## src/rtl/spi_xfer_pkg.sv

```systemverilog
// Shared definitions for the SPI transaction arbiter: FSM state encoding,
// default parameter values and a small width helper.
package spi_xfer_pkg;

  typedef enum logic [2:0] {
    ST_IDLE,
    ST_ARB,
    ST_SETUP,
    ST_SEND,
    ST_WAIT_RX,
    ST_HOLD
  } state_t;

  localparam int DEF_NUM_REQ     = 2;
  localparam int DEF_LEN_W       = 4;
  localparam int DEF_CS_GAP      = 2;
  localparam int DEF_TIMEOUT_CYC = 1024;

  function automatic int idx_width(input int n);
    return (n > 1) ? $clog2(n) : 1;
  endfunction

endpackage

```

## src/rtl/spi_rr_arbiter.sv

```systemverilog
// Combinational round-robin selector: first asserted request at or after ptr,
// wrapping modulo NUM_REQ. Produces a one-hot grant, its index and a hit flag.
module spi_rr_arbiter
  import spi_xfer_pkg::*;
#(
  parameter int NUM_REQ = DEF_NUM_REQ,
  parameter int IDX_W   = idx_width(DEF_NUM_REQ)
) (
  input  logic [NUM_REQ-1:0] req,
  input  logic [IDX_W-1:0]   ptr,
  output logic [NUM_REQ-1:0] gnt,
  output logic [IDX_W-1:0]   idx,
  output logic               any
);

  logic [IDX_W-1:0]   cand [NUM_REQ];
  logic [NUM_REQ-1:0] cand_hit;

  // cand[gi] is the requester gi places after the pointer; ptr < NUM_REQ always
  genvar gi;
  for (gi = 0; gi < NUM_REQ; gi++) begin : g_cand
    logic [IDX_W:0] sum;
    assign sum          = {1'b0, ptr} + (IDX_W+1)'(gi);
    assign cand[gi]     = (sum >= (IDX_W+1)'(NUM_REQ)) ? IDX_W'(sum - (IDX_W+1)'(NUM_REQ))
                                                       : sum[IDX_W-1:0];
    assign cand_hit[gi] = req[cand[gi]];
  end

  always_comb begin
    idx = '0;
    any = 1'b0;
    gnt = '0;
    for (int k = NUM_REQ - 1; k >= 0; k--) begin
      if (cand_hit[k]) begin
        idx = cand[k];
        any = 1'b1;
      end
    end
    if (any) gnt[idx] = 1'b1;
  end

endmodule

```

## src/rtl/spi_xfer_arbiter.sv

```systemverilog
// Shares one byte-level SPI master core between NUM_REQ requesters with
// round-robin arbitration. Optional RX watchdog: define SPI_XFER_ARB_TIMEOUT_EN.
module spi_xfer_arbiter
  import spi_xfer_pkg::*;
#(
  parameter int NUM_REQ     = DEF_NUM_REQ,
  parameter int LEN_W       = DEF_LEN_W,
  parameter int CS_GAP      = DEF_CS_GAP,
  parameter int TIMEOUT_CYC = DEF_TIMEOUT_CYC
) (
  input  logic                     CLK,
  input  logic                     RST,
  input  logic [NUM_REQ-1:0]       REQ,
  input  logic [NUM_REQ*LEN_W-1:0] REQ_LEN,
  output logic [NUM_REQ-1:0]       GNT,
  input  logic [NUM_REQ*8-1:0]     TX_DATA,
  input  logic [NUM_REQ-1:0]       TX_VD,
  output logic [NUM_REQ-1:0]       TX_RDY,
  output logic [7:0]               RX_DATA,
  output logic [NUM_REQ-1:0]       RX_VD,
  output logic [NUM_REQ-1:0]       DONE,
  output logic [NUM_REQ-1:0]       CS_N,
  output logic                     BUSY,
  input  logic                     CORE_IN_RDY,
  output logic                     CORE_IN_VD,
  output logic [7:0]               CORE_IN,
  input  logic [7:0]               CORE_OUT,
  input  logic                     CORE_OUT_VD,
  output logic                     ERR
);

  localparam int IDX_W = idx_width(NUM_REQ);
  localparam int GAP_W = $clog2(CS_GAP + 1);
  localparam logic [GAP_W-1:0] GAP_LAST = GAP_W'(CS_GAP - 1);

  if (NUM_REQ < 2 || NUM_REQ > 8 || CS_GAP < 1 || TIMEOUT_CYC < 1) begin : g_param_check
    $error("spi_xfer_arbiter: parameter out of range");
  end

  state_t             state_reg, state_next;
  logic [IDX_W-1:0]   ptr_reg, ptr_next;
  logic [IDX_W-1:0]   idx_reg, idx_next;
  logic [NUM_REQ-1:0] gnt_reg, gnt_next;
  logic [LEN_W-1:0]   cnt_reg, cnt_next;
  logic [GAP_W-1:0]   gap_reg, gap_next;
  logic [NUM_REQ-1:0] cs_n_reg, cs_n_next;
  logic [7:0]         rx_data_reg, rx_data_next;
  logic [NUM_REQ-1:0] rx_vd_reg, rx_vd_next;
  logic [NUM_REQ-1:0] done_reg, done_next;
  logic               core_fire;

  logic [NUM_REQ-1:0] arb_gnt;
  logic [IDX_W-1:0]   arb_idx;
  logic               arb_any;

  logic [7:0]         tx_data_arr [NUM_REQ];
  logic [LEN_W-1:0]   req_len_arr [NUM_REQ];

  genvar gi;
  for (gi = 0; gi < NUM_REQ; gi++) begin : g_unpack
    assign tx_data_arr[gi] = TX_DATA[gi*8 +: 8];
    assign req_len_arr[gi] = REQ_LEN[gi*LEN_W +: LEN_W];
  end

  spi_rr_arbiter #(
    .NUM_REQ (NUM_REQ),
    .IDX_W   (IDX_W)
  ) u_rr (
    .req (REQ),
    .ptr (ptr_reg),
    .gnt (arb_gnt),
    .idx (arb_idx),
    .any (arb_any)
  );

`ifdef SPI_XFER_ARB_TIMEOUT_EN
  localparam int TO_W = $clog2(TIMEOUT_CYC + 1);
  localparam logic [TO_W-1:0] TO_LAST = TO_W'(TIMEOUT_CYC - 1);
  logic [TO_W-1:0] to_reg, to_next;
  logic            err_reg, err_next;

  always_ff @(posedge CLK) begin
    if (RST) begin
      to_reg  <= '0;
      err_reg <= 1'b0;
    end else begin
      to_reg  <= to_next;
      err_reg <= err_next;
    end
  end

  assign ERR = err_reg;
`else
  assign ERR = 1'b0;
`endif

  always_ff @(posedge CLK) begin
    if (RST) begin
      state_reg   <= ST_IDLE;
      ptr_reg     <= '0;
      idx_reg     <= '0;
      gnt_reg     <= '0;
      cnt_reg     <= '0;
      gap_reg     <= '0;
      cs_n_reg    <= '1;
      rx_data_reg <= '0;
      rx_vd_reg   <= '0;
      done_reg    <= '0;
    end else begin
      state_reg   <= state_next;
      ptr_reg     <= ptr_next;
      idx_reg     <= idx_next;
      gnt_reg     <= gnt_next;
      cnt_reg     <= cnt_next;
      gap_reg     <= gap_next;
      cs_n_reg    <= cs_n_next;
      rx_data_reg <= rx_data_next;
      rx_vd_reg   <= rx_vd_next;
      done_reg    <= done_next;
    end
  end

  always_comb begin
    state_next   = state_reg;
    ptr_next     = ptr_reg;
    idx_next     = idx_reg;
    gnt_next     = gnt_reg;
    cnt_next     = cnt_reg;
    gap_next     = gap_reg;
    cs_n_next    = cs_n_reg;
    rx_data_next = rx_data_reg;
    rx_vd_next   = '0;
    done_next    = '0;
    core_fire    = 1'b0;
`ifdef SPI_XFER_ARB_TIMEOUT_EN
    to_next      = to_reg;
    err_next     = 1'b0;
`endif
    case (state_reg)
      ST_IDLE: begin
        if (|REQ) state_next = ST_ARB;
      end
      ST_ARB: begin
        // REQ may have dropped since IDLE; fall back rather than grant nobody
        if (arb_any) begin
          gnt_next   = arb_gnt;
          idx_next   = arb_idx;
          cnt_next   = req_len_arr[arb_idx];
          ptr_next   = (arb_idx == IDX_W'(NUM_REQ - 1)) ? '0 : arb_idx + 1'b1;
          cs_n_next  = ~arb_gnt;
          gap_next   = '0;
          state_next = ST_SETUP;
        end else begin
          state_next = ST_IDLE;
        end
      end
      ST_SETUP: begin
        if (gap_reg == GAP_LAST) begin
          gap_next   = '0;
          state_next = ST_SEND;
        end else begin
          gap_next = gap_reg + 1'b1;
        end
      end
      ST_SEND: begin
        if (TX_VD[idx_reg] && CORE_IN_RDY) begin
          core_fire  = 1'b1;
          state_next = ST_WAIT_RX;
`ifdef SPI_XFER_ARB_TIMEOUT_EN
          to_next    = '0;
`endif
        end
      end
      ST_WAIT_RX: begin
        if (CORE_OUT_VD) begin
          rx_data_next = CORE_OUT;
          rx_vd_next   = gnt_reg;
          if (cnt_reg == '0) begin
            gap_next   = '0;
            state_next = ST_HOLD;
          end else begin
            cnt_next   = cnt_reg - 1'b1;
            state_next = ST_SEND;
          end
        end
`ifdef SPI_XFER_ARB_TIMEOUT_EN
        else if (to_reg == TO_LAST) begin
          // abandon the transaction: release CS at once, no DONE
          err_next   = 1'b1;
          cs_n_next  = '1;
          gnt_next   = '0;
          state_next = ST_IDLE;
        end else begin
          to_next = to_reg + 1'b1;
        end
`endif
      end
      ST_HOLD: begin
        if (gap_reg == GAP_LAST) begin
          cs_n_next  = '1;
          done_next  = gnt_reg;
          gnt_next   = '0;
          state_next = ST_IDLE;
        end else begin
          gap_next = gap_reg + 1'b1;
        end
      end
      default: state_next = ST_IDLE;
    endcase
  end

  assign GNT        = gnt_reg;
  assign CS_N       = cs_n_reg;
  assign BUSY       = (state_reg != ST_IDLE);
  assign RX_DATA    = rx_data_reg;
  assign RX_VD      = rx_vd_reg;
  assign DONE       = done_reg;
  assign CORE_IN_VD = core_fire;
  assign CORE_IN    = core_fire ? tx_data_arr[idx_reg] : 8'h00;
  assign TX_RDY     = core_fire ? gnt_reg : '0;

endmodule

```

## config.mk

```make
export PLATFORM = asap7
export DESIGN_NAME = spi_xfer_arbiter
export DESIGN_NICKNAME = d
export VERILOG_FILES = /design/src/rtl/spi_xfer_pkg.sv /design/src/rtl/spi_rr_arbiter.sv /design/src/rtl/spi_xfer_arbiter.sv
export SDC_FILE = /design/constraint.sdc
export NUM_CORES = 1
export LEC_CHECK = 0
export ABC_AREA = 1
export CORE_MARGIN = 0.75
export CORE_UTILIZATION = 63
export CORNER = WC
export CTS_CLUSTER_SIZE = 14
export DETAILED_ROUTE_END_ITERATION = 12
export DONT_BUFFER_PORTS = 1
export PLACE_DENSITY_LB_ADDON = 0.15
export REMOVE_ABC_BUFFERS = 1
export SLEW_MARGIN = 25
export SYNTH_ARGS = -nofsm -noshare
export SYNTH_HDL_FRONTEND = slang
export SYNTH_SLANG_ARGS = --single-unit
```

## constraint.sdc

```tcl
# times in ps, capacitances in fF
create_clock -name CLK -period 440 [get_ports CLK]
set_input_delay 88 -clock CLK [delete_from_list [all_inputs] [get_ports CLK]]
set_output_delay 88 -clock CLK [all_outputs]
set_load 5 [all_outputs]
```

# Word level (Yosys, flattened, before mapping)
# Cells that the tools add are included.
word_totals:
  reg_bits: 27
  out_inout_bits: 29
  wordCells: 114
classes:
  n_addsub: 6
  order_cmp: 9
  n_eq_ne: 15
  n_mux: 50
  bitwise_logic: 7
  reduce_logical: 17
ops:
  columns: ["operator", "count"]
  rows:
  - ["$mux 8", 4]
  - ["$mux 2", 12]
  - ["$mux 4", 6]
  - ["$mux 3", 6]
  - ["$ne 2x2->1 const B", 9]
  - ["$pmux 3 s6", 1]
  - ["$mux 1", 16]
  - ["$reduce_and 5->1", 2]
  - ["$lt 1x2->1 const B", 4]
  - ["$pmux 2 s2", 2]
  - ["$pmux 2 s4", 1]
  - ["$pmux 4 s2", 1]
  - ["$eq 3x2->1 const B", 2]
  - ["$eq 3x3->1 const B", 2]
  - ["$ge 2x2->1 const B", 3]
  - ["$reduce_or 3->1", 2]
  - ["$logic_not 4->1", 1]
  - ["$not 1->1", 4]
  - ["$not 1->2", 2]
  - ["$reduce_and 2->1", 2]
  - ["$reduce_and 4->1", 1]
  - ["$reduce_bool 2->1", 2]
  - ["$reduce_bool 4->1", 1]
  - ["$sub 4x1->4 const B", 1]
  - ["other kinds (15)", 17]

# Longest topological paths before layout
# Gate-level depths: netlist (run 1).
depth:
  ltp_word: 15
  mapped_depth: 9
  mapped_depth_nobuf: 8

# Cells and area by module
# A second synthesis (run 1) with hierarchy kept.
unflattened:
  hier_cells: 228
  area_unflattened_um2: 27.060
by_module_without_submodules:
  columns: ["mod", "n_inst", "cells_per_inst", "area_each_um2"]
  rows:
  - ["spi_xfer_arbiter", 1, 221, 26.434]
  - ["spi_rr_arbiter", 1, 7, 0.627]

# Least setup slack after synthesis (run 1)
# Ideal clock, no wire load.
synth_timing:
  kind: "reg-to-output"
  start: "register idx_reg"
  end: "output port TX_RDY[0]"
  arrival_time_ps: 311.6
  required_ps: 352.0
  path_slack_ps: 40.4
  stages_incl_launch_ff: 7
  path_buffers: 2
  cell_sequence: "DFFHQNx1 BUFx2 INVx2 OAI21x1 NOR2x1 BUFx2 AND3x1"
synth_via:
  elab_chain_len: 6
synth_rtl:
  columns: ["item", "line_no", "rtl"]
  rows:
  - ["start, declared", "spi_xfer_arbiter.sv:42", "logic [IDX_W-1:0] idx_reg, idx_next;"]
  - ["start signal, assigned", "spi_xfer_arbiter.sv:112", "idx_reg <= idx_next;"]
  - ["$mux 1 (implied by the code) (2 in a row)", "spi_xfer_arbiter.sv:166", "if (TX_VD[idx_reg] && CORE_IN_RDY) begin"]
  - ["$logic_and 1x1->1", "spi_xfer_arbiter.sv:166", null]
  - ["$mux 1", "spi_xfer_arbiter.sv:166", null]
  - ["$mux 1", "spi_xfer_arbiter.sv:139", "case (state_reg)"]
  - ["$mux 2", "spi_xfer_arbiter.sv:220", "assign TX_RDY = core_fire ? gnt_reg : '0;"]
  - ["end, declared", "spi_xfer_arbiter.sv:18", "output logic [NUM_REQ-1:0] TX_RDY,"]
# Every way passes these cells. The select of a mux whose other input is x is not followed.

# Worst setup path in the final report (run 1)
layout_timing:
  start: "register idx_reg"
  end: "output port CORE_IN[1]"
layout_via:
  elab_chain_len: 6
  word_cells_on_any_way: 10
  classes_between: "mux: 8; bitwise: 1; reduce/logical: 1"
layout_rtl:
  columns: ["item", "line_no", "rtl"]
  rows:
  - ["$mux 1 (implied by the code) (2 in a row)", "spi_xfer_arbiter.sv:166", null]
  - ["$logic_and 1x1->1", "spi_xfer_arbiter.sv:166", null]
  - ["$mux 1", "spi_xfer_arbiter.sv:166", null]
  - ["$mux 1", "spi_xfer_arbiter.sv:139", null]
  - ["$mux 8 *", "spi_xfer_arbiter.sv:219", "assign CORE_IN = core_fire ? tx_data_arr[idx_reg] : 8'h00;"]
  - ["end, declared", "spi_xfer_arbiter.sv:26", "output logic [7:0] CORE_IN,"]
# Mark *: on every way between the ends. The rest lies on a longest branch, timed or not. The select of a mux whose other input is x is not followed.

==> impl_results.md, run 1 <==
- Share of layout cells above drive strength 1: 36.2%
- CTS Buf Count: 3
- GR Overflow Total: 0
- Max FFs per register: 8
- Arrival time at the worst endpoint: 373 ps
- Iteration-0 DRC Markers: 13
- Startpoint Class: flop
- Commonest non-fill, non-tap cells in the layout: INVx1 (35), DFFHQNx1 (24), NAND2x1 (23)
- Clk_skew: 9.55 ps
- Critical Path RT: 352 ps
- Post-synthesis adder-cell area fraction: 0%
- Setup-failing EPs final: 11
- Post-Route WL: 476 µm
- Worst Hold Class: in -> reg
- Leakage power: 329 nW
- CP most frequent cell: NOR2x1
- Max-cap violations: 0
- Critical Path End Type: output port
- Max VDD drop: 0.00403 V
- Relative slew slack: 55.3%
- Fin crit share: 105%
- Die W: 7.99 µm
- First-pass GRT wire length: 770 µm
- Vias in the first global route: 1807
- # port buffers: 0
- Clock slew at reported path FFs: 78 ps
- Slowest stage delay, CP: 123 ps
- Synthesized area per cell: 0.115 µm²
- M3 GRT Util: 19.0%
- Post-synthesis compound-gate area fraction: 24.3%
- Failing checks: negative setup slack
- Clock sinks: 27
- GP Congestion: 0.533
- Largest family of logic cells by synthesized area: simple AND/OR/NAND/NOR gates
- Area delta synth->final: 8.13%
- Seq/Total Area, Yosys: 29.7%
- Synth Instances: 230
- Die area: 63.9 µm²
- Die Height: 7.99 µm
- XOR/XNOR Fraction of Synth Area: 1.21%
- Fin nets: 276
- Vias per cell: 6.35
- Fmax: 2170 MHz
- Unique masters post-synth: 25
- Yosys warns: 1
- Setup WS post-layout: -20.9 ps
- DR vias: 1784
- Initial DRT Pass Iterations: 2
- Worst skew pair latency: 81 ps
- Pwr dens: 10400 nW/µm²
- Num rows: 23
- WS Path Type: reg -> out
- RSZ-0062 raised after global routing: true
- Post-Syn Area: 26.6 µm²
- Clock Tree Buf Depth: 2
- Detail Route Antenna Nets: 0
- CP max FO: 6
- Simple-gate share of the synthesized area: 33.2%
- H-tree levels: 1
- Fin crit period: 461 ps
- Post-DP HPWL: 371 µm
- CP Cell Sequence: NOR2x1, NOR2x1, AND3x2
- Layer with the highest usage: M3
- Root buffer cell: BUFx2
- WP buf/inv: 0
- Power Total: 0.000298 W
- Remaining DRCs: 0
- Setup WS pre-CTS: 11.1 ps
- IO Pins: 69
- Slowest cell on the critical path: DFFHQNx1
- Initial Util: 66.0%
- Pin slew with the least headroom to its limit: 143 ps
- Ant diodes: 0
- Commonest non-fill, non-tap cell in the layout: INVx1
- Routed len/inst: 1.69 µm
- CTS tree: built
- Core Region: 40.2 µm²
- Global Route M2 Usage: 16.7%
- Status: finished with violations
- Total global-route track usage: 9.03%
- Synthesized flop and latch total: 27
- Family with the most delay on the worst path: simple AND/OR/NAND/NOR gates
- Hold Vio Cnt, Final: 0
- Final slew viol count: 0
- M4 usage: 3.75%
- Pin count of the biggest net entering global routing: 18
-- per-layer routing --
metal / routed length (µm) / share of wire [%]
M2: 159 / 33
M3: 244 / 51
M4: 39 / 8.2
M5: 33 / 6.9
M6: 0 / 0
M7: 0 / 0
-- what timing repair did --
| item | in CTS | in global routing |
|---|---|---|
| gates cloned | 0 | 1 |
| pin swaps | 1 | 0 |
| hold buffers | 1 | 0 |
| endpoints found under the setup margin | 11 | 12 |
| resized for setup | 16 | 4 |
| setup buffers | 3 | 4 |
| hold endpoints to repair | 6 | 0 |
-- report_power, final --
part / switching (W) / leakage [nW] / total, W / internal [W]
sequential: 0.0000112 / 74.1 / 0.0000936 / 0.0000823
clock: 0.0000191 / 4.95 / 0.0000262 / 0.00000709
combinational: 0.000109 / 250 / 0.000178 / 0.0000693
total: 0.000139 / 329 / 0.000298 / 0.000159
-- cell type report --
cell class	count	area, µm²
inverters	40	1.87
repair buffers	12	0.948
fillers	221	11.5
tie cells	1	0.0437
flip-flops and latches	27	7.92
clock inverters	1	0.117
multi-input cells	151	16.3
well taps	46	1.34
clock buffers	3	0.219
-- synth_stat cells, drive strengths merged --
| master | number | area (µm²) |
|---|---|---|
| NOR2 | 17 | 1.84 |
| AND2 | 19 | 1.66 |
| AOI21 | 12 | 1.40 |
| XOR2 | 2 | 0.321 |
| BUF | 12 | 1.20 |
| NAND2 | 26 | 2.45 |
| TIELO | 1 | 0.0437 |
| INV | 40 | 1.87 |
| OR3 | 1 | 0.0875 |
| OA211 | 1 | 0.117 |
| AND3 | 17 | 1.49 |
| NAND3 | 4 | 0.642 |
| DFFHQN | 27 | 7.87 |
| OA21 | 18 | 1.84 |
| AO21 | 10 | 0.875 |
| OAI21 | 19 | 2.22 |
| NOR3 | 4 | 0.642 |
-- worst paths after layout --
path	startpoint	to	slack [ps]	cells past startpoint
setup / recovery	idx_reg	CORE_IN[1]	-21	3
hold / removal	RST	idx_reg	23	2
setup reg to reg	state_reg[0]	cnt_reg[1]	24	8
hold reg to reg	CS_N[0]	CS_N[0]	79	1
-- cell families after synthesis --
logic type	after synthesis
AO/OA/AOI/OAI	60
flip-flops	27
XOR/XNOR	2
AND/OR/NAND/NOR	88
other	1
buffers and inverters	52
-- metrics by stage --
step / TNS, ps / hold WS [ps] / utilization, % / instance area (µm²) / std cells
floorplan: 0 / 74.2 / - / 25.4 / 218
global placement: 0 / 78.5 / 67.1 / 27.0 / 268
detailed placement: 0 / 80.3 / 67.1 / 27.0 / 268
CTS: -140 / 22.8 / 69.7 / 28.0 / 276
global route: -339 / 20.5 / 71.3 / 28.7 / 281
finish: -185 / 22.8 / 71.3 / 28.7 / 281
Power figures use the tool's default switching activity.
==> run 2: changes to the inputs <==
CORE_UTILIZATION = 35   (was 63)
HOLD_SLACK_MARGIN = 3.0   (was default)
==> run 2 against run 1 <==
Against the previous run:
- the flow still finishes with violations (negative setup slack)
- hold slack worse by 0.45 ps
- sequential power is 2.4% lower
- core utilization decreased by 31 points
- register-to-register slack better by 14 ps
- sequential share of layout area is 1.7 points lower
- via count increased by 1.2%
- die area is 63% higher
- first-iteration DRC count is 62% higher
- critical path depth increased by 2
- critical endpoint is now CORE_IN[3]
==> impl_results.md, run 2 (synthesis results as in run 1) <==
- Status: finished with violations
- Failing checks: negative setup slack
- Fin nets: 284
- Hold Vio Cnt, Final: 0
- Pwr dens: 10400 nW/µm²
- Remaining DRCs: 0
- First-pass GRT wire length: 784 µm
- Pin count of the biggest net entering global routing: 17
- Initial Util: 35.3%
- Slowest stage delay, CP: 109 ps
- Commonest non-fill, non-tap cell in the layout: INVx1
- Core Region: 75.1 µm²
- Die W: 10.2 µm
- Fin crit share: 104%
- Critical Path End Type: output port
- Commonest non-fill, non-tap cells in the layout: INVx1 (35), DFFHQNx1 (25), NAND2x1 (23)
- WP buf/inv: 2
- Clock sinks: 27
- Setup WS post-layout: -15.4 ps
- Max-cap violations: 0
- Fmax: 2200 MHz
- Arrival time at the worst endpoint: 367 ps
- GR Overflow Total: 0
- Cells on worst reg2reg path: 8
- H-tree levels: 1
- Worst skew pair latency: 82 ps
- Worst Hold Class: in -> reg
- GP Congestion: 0.544
- Post-DP HPWL: 385 µm
- Finished Cell Area: 30.6 µm²
- Hold Crit Start: RST
- Area post-placement: 28.0 µm²
- Clock Tree Buf Depth: 2
- # port buffers: 0
- WHS Path Cells: 2
- Iteration-0 DRC Markers: 21
- DR vias: 1806
- Initial DRT Pass Iterations: 5
- Family with the most delay on the worst path: flip-flops
- Ant diodes: 0
- R2r setup slk: 38 ps
- Vias per cell: 5.88
- Post-Route WL: 488 µm
- Vias in the first global route: 1823
- Setup-failing EPs final: 9
- Routed len/inst: 1.59 µm
- Critical Path RT: 352 ps
- Detail Route Antenna Nets: 0
- Clk_skew: 10.2 ps
- Core Util, Final: 40.7%
- Die Height: 10.2 µm
- Leakage power: 361 nW
- Slowest cell on the critical path: DFFHQNx1
- Pin slew with the least headroom to its limit: 160 ps
- Area delta synth->final: 15.2%
- CTS Buf Count: 3
- Total global-route track usage: 5.86%
- FF-to-FF End: cnt_reg[1]
- Die area: 104 µm²
- Startpoint Class: flop
- Final slew viol count: 0
- Share of layout cells above drive strength 1: 38.7%
- CP Cell Sequence: BUFx3, BUFx6f, AND2x4, AO21x1, AND3x4
- Max VDD drop: 0.00336 V
- WS Path Type: reg -> out
- Worst r2r src: state_reg[0]
- Max FFs per register: 8
- Clock slew at reported path FFs: 81 ps
- Num rows: 32
- Power Total: 0.000319 W
- CP max FO: 3
- Fin crit period: 455 ps
- Root buffer cell: BUFx2
- CTS tree: built
- Hold endpoint: idx_reg
- RSZ-0062 raised after global routing: true
- IO Pins: 69
- Relative slew slack: 50.0%
-- run 2: repair_timing --
action,CTS,global route
resized for setup,17,10
endpoints found under the hold margin,7,0
hold buffers,1,0
endpoints found under the setup margin,12,12
setup buffers,5,4
pin swaps,0,6
gates cloned,1,0
-- run 2: power by group --
group	leakage (nW)	internal, W	total, W	switching, W
registers	73.6	0.0000821	0.0000914	0.00000930
clock network	12.7	0.0000234	0.0000423	0.0000188
logic	274	0.0000733	0.000185	0.000111
total	361	0.000179	0.000319	0.000140
-- run 2: worst max-delay path by stage --
stage	startpoint	depth (start not counted)	slack, ps	to
global route	idx_reg	5	-26	CORE_IN[3]
global placement	state_reg[2]	3	22	CORE_IN[4]
CTS	idx_reg	3	-12	CORE_IN[3]
detailed placement	state_reg[2]	3	16	CORE_IN[4]
floorplan	idx_reg	4	33	TX_RDY[0]
finish	idx_reg	5	-15	CORE_IN[3]
-- run 2: metrics by stage --
step | hold slack [ps] | TNS, ps | cells | setup slack [ps]
floorplan | 74.2 | 0 | 218 | 32.6
global route | 20.4 | -204 | 307 | -25.7
detailed placement | 77.0 | 0 | 292 | 16.5
finish | 22.4 | -69.8 | 307 | -15.4
global placement | 77.4 | 0 | 292 | 21.9
CTS | 20.8 | -94.2 | 303 | -12.1
-- run 2: layout make-up --
class	instances	area (µm²)
tie cells	1	0.0437
flip-flops and latches	27	7.90
fillers	406	44.5
multi-input cells	151	16.6
repair buffers	20	1.62
well taps	64	1.87
inverters	40	1.87
clock buffers	4	0.656
-- run 2: layer usage --
layer | part of all wire (%) | vias to the layer above | wire length (µm) | global-route usage (%)
M1 | - | 748 | - | -
M2 | 37 | 915 | 182 | 12.2
M3 | 45 | 92 | 222 | 11.8
M4 | 8.4 | 51 | 41 | 2.65
M5 | 8.4 | 0 | 41 | 1.84
M6 | 0 | 0 | 0 | 0
M7 | 0 | - | 0 | 0
-- run 2: worst register-to-register path: stages (launching register included) --
cell and delay, ps:
DFFHQNx2 125, BUFx2 52, NAND2x2 30, NOR2x2 39, BUFx3 49, AND2x2 36, AOI21x1 20, OAI21x1 22
NOR2x2 17
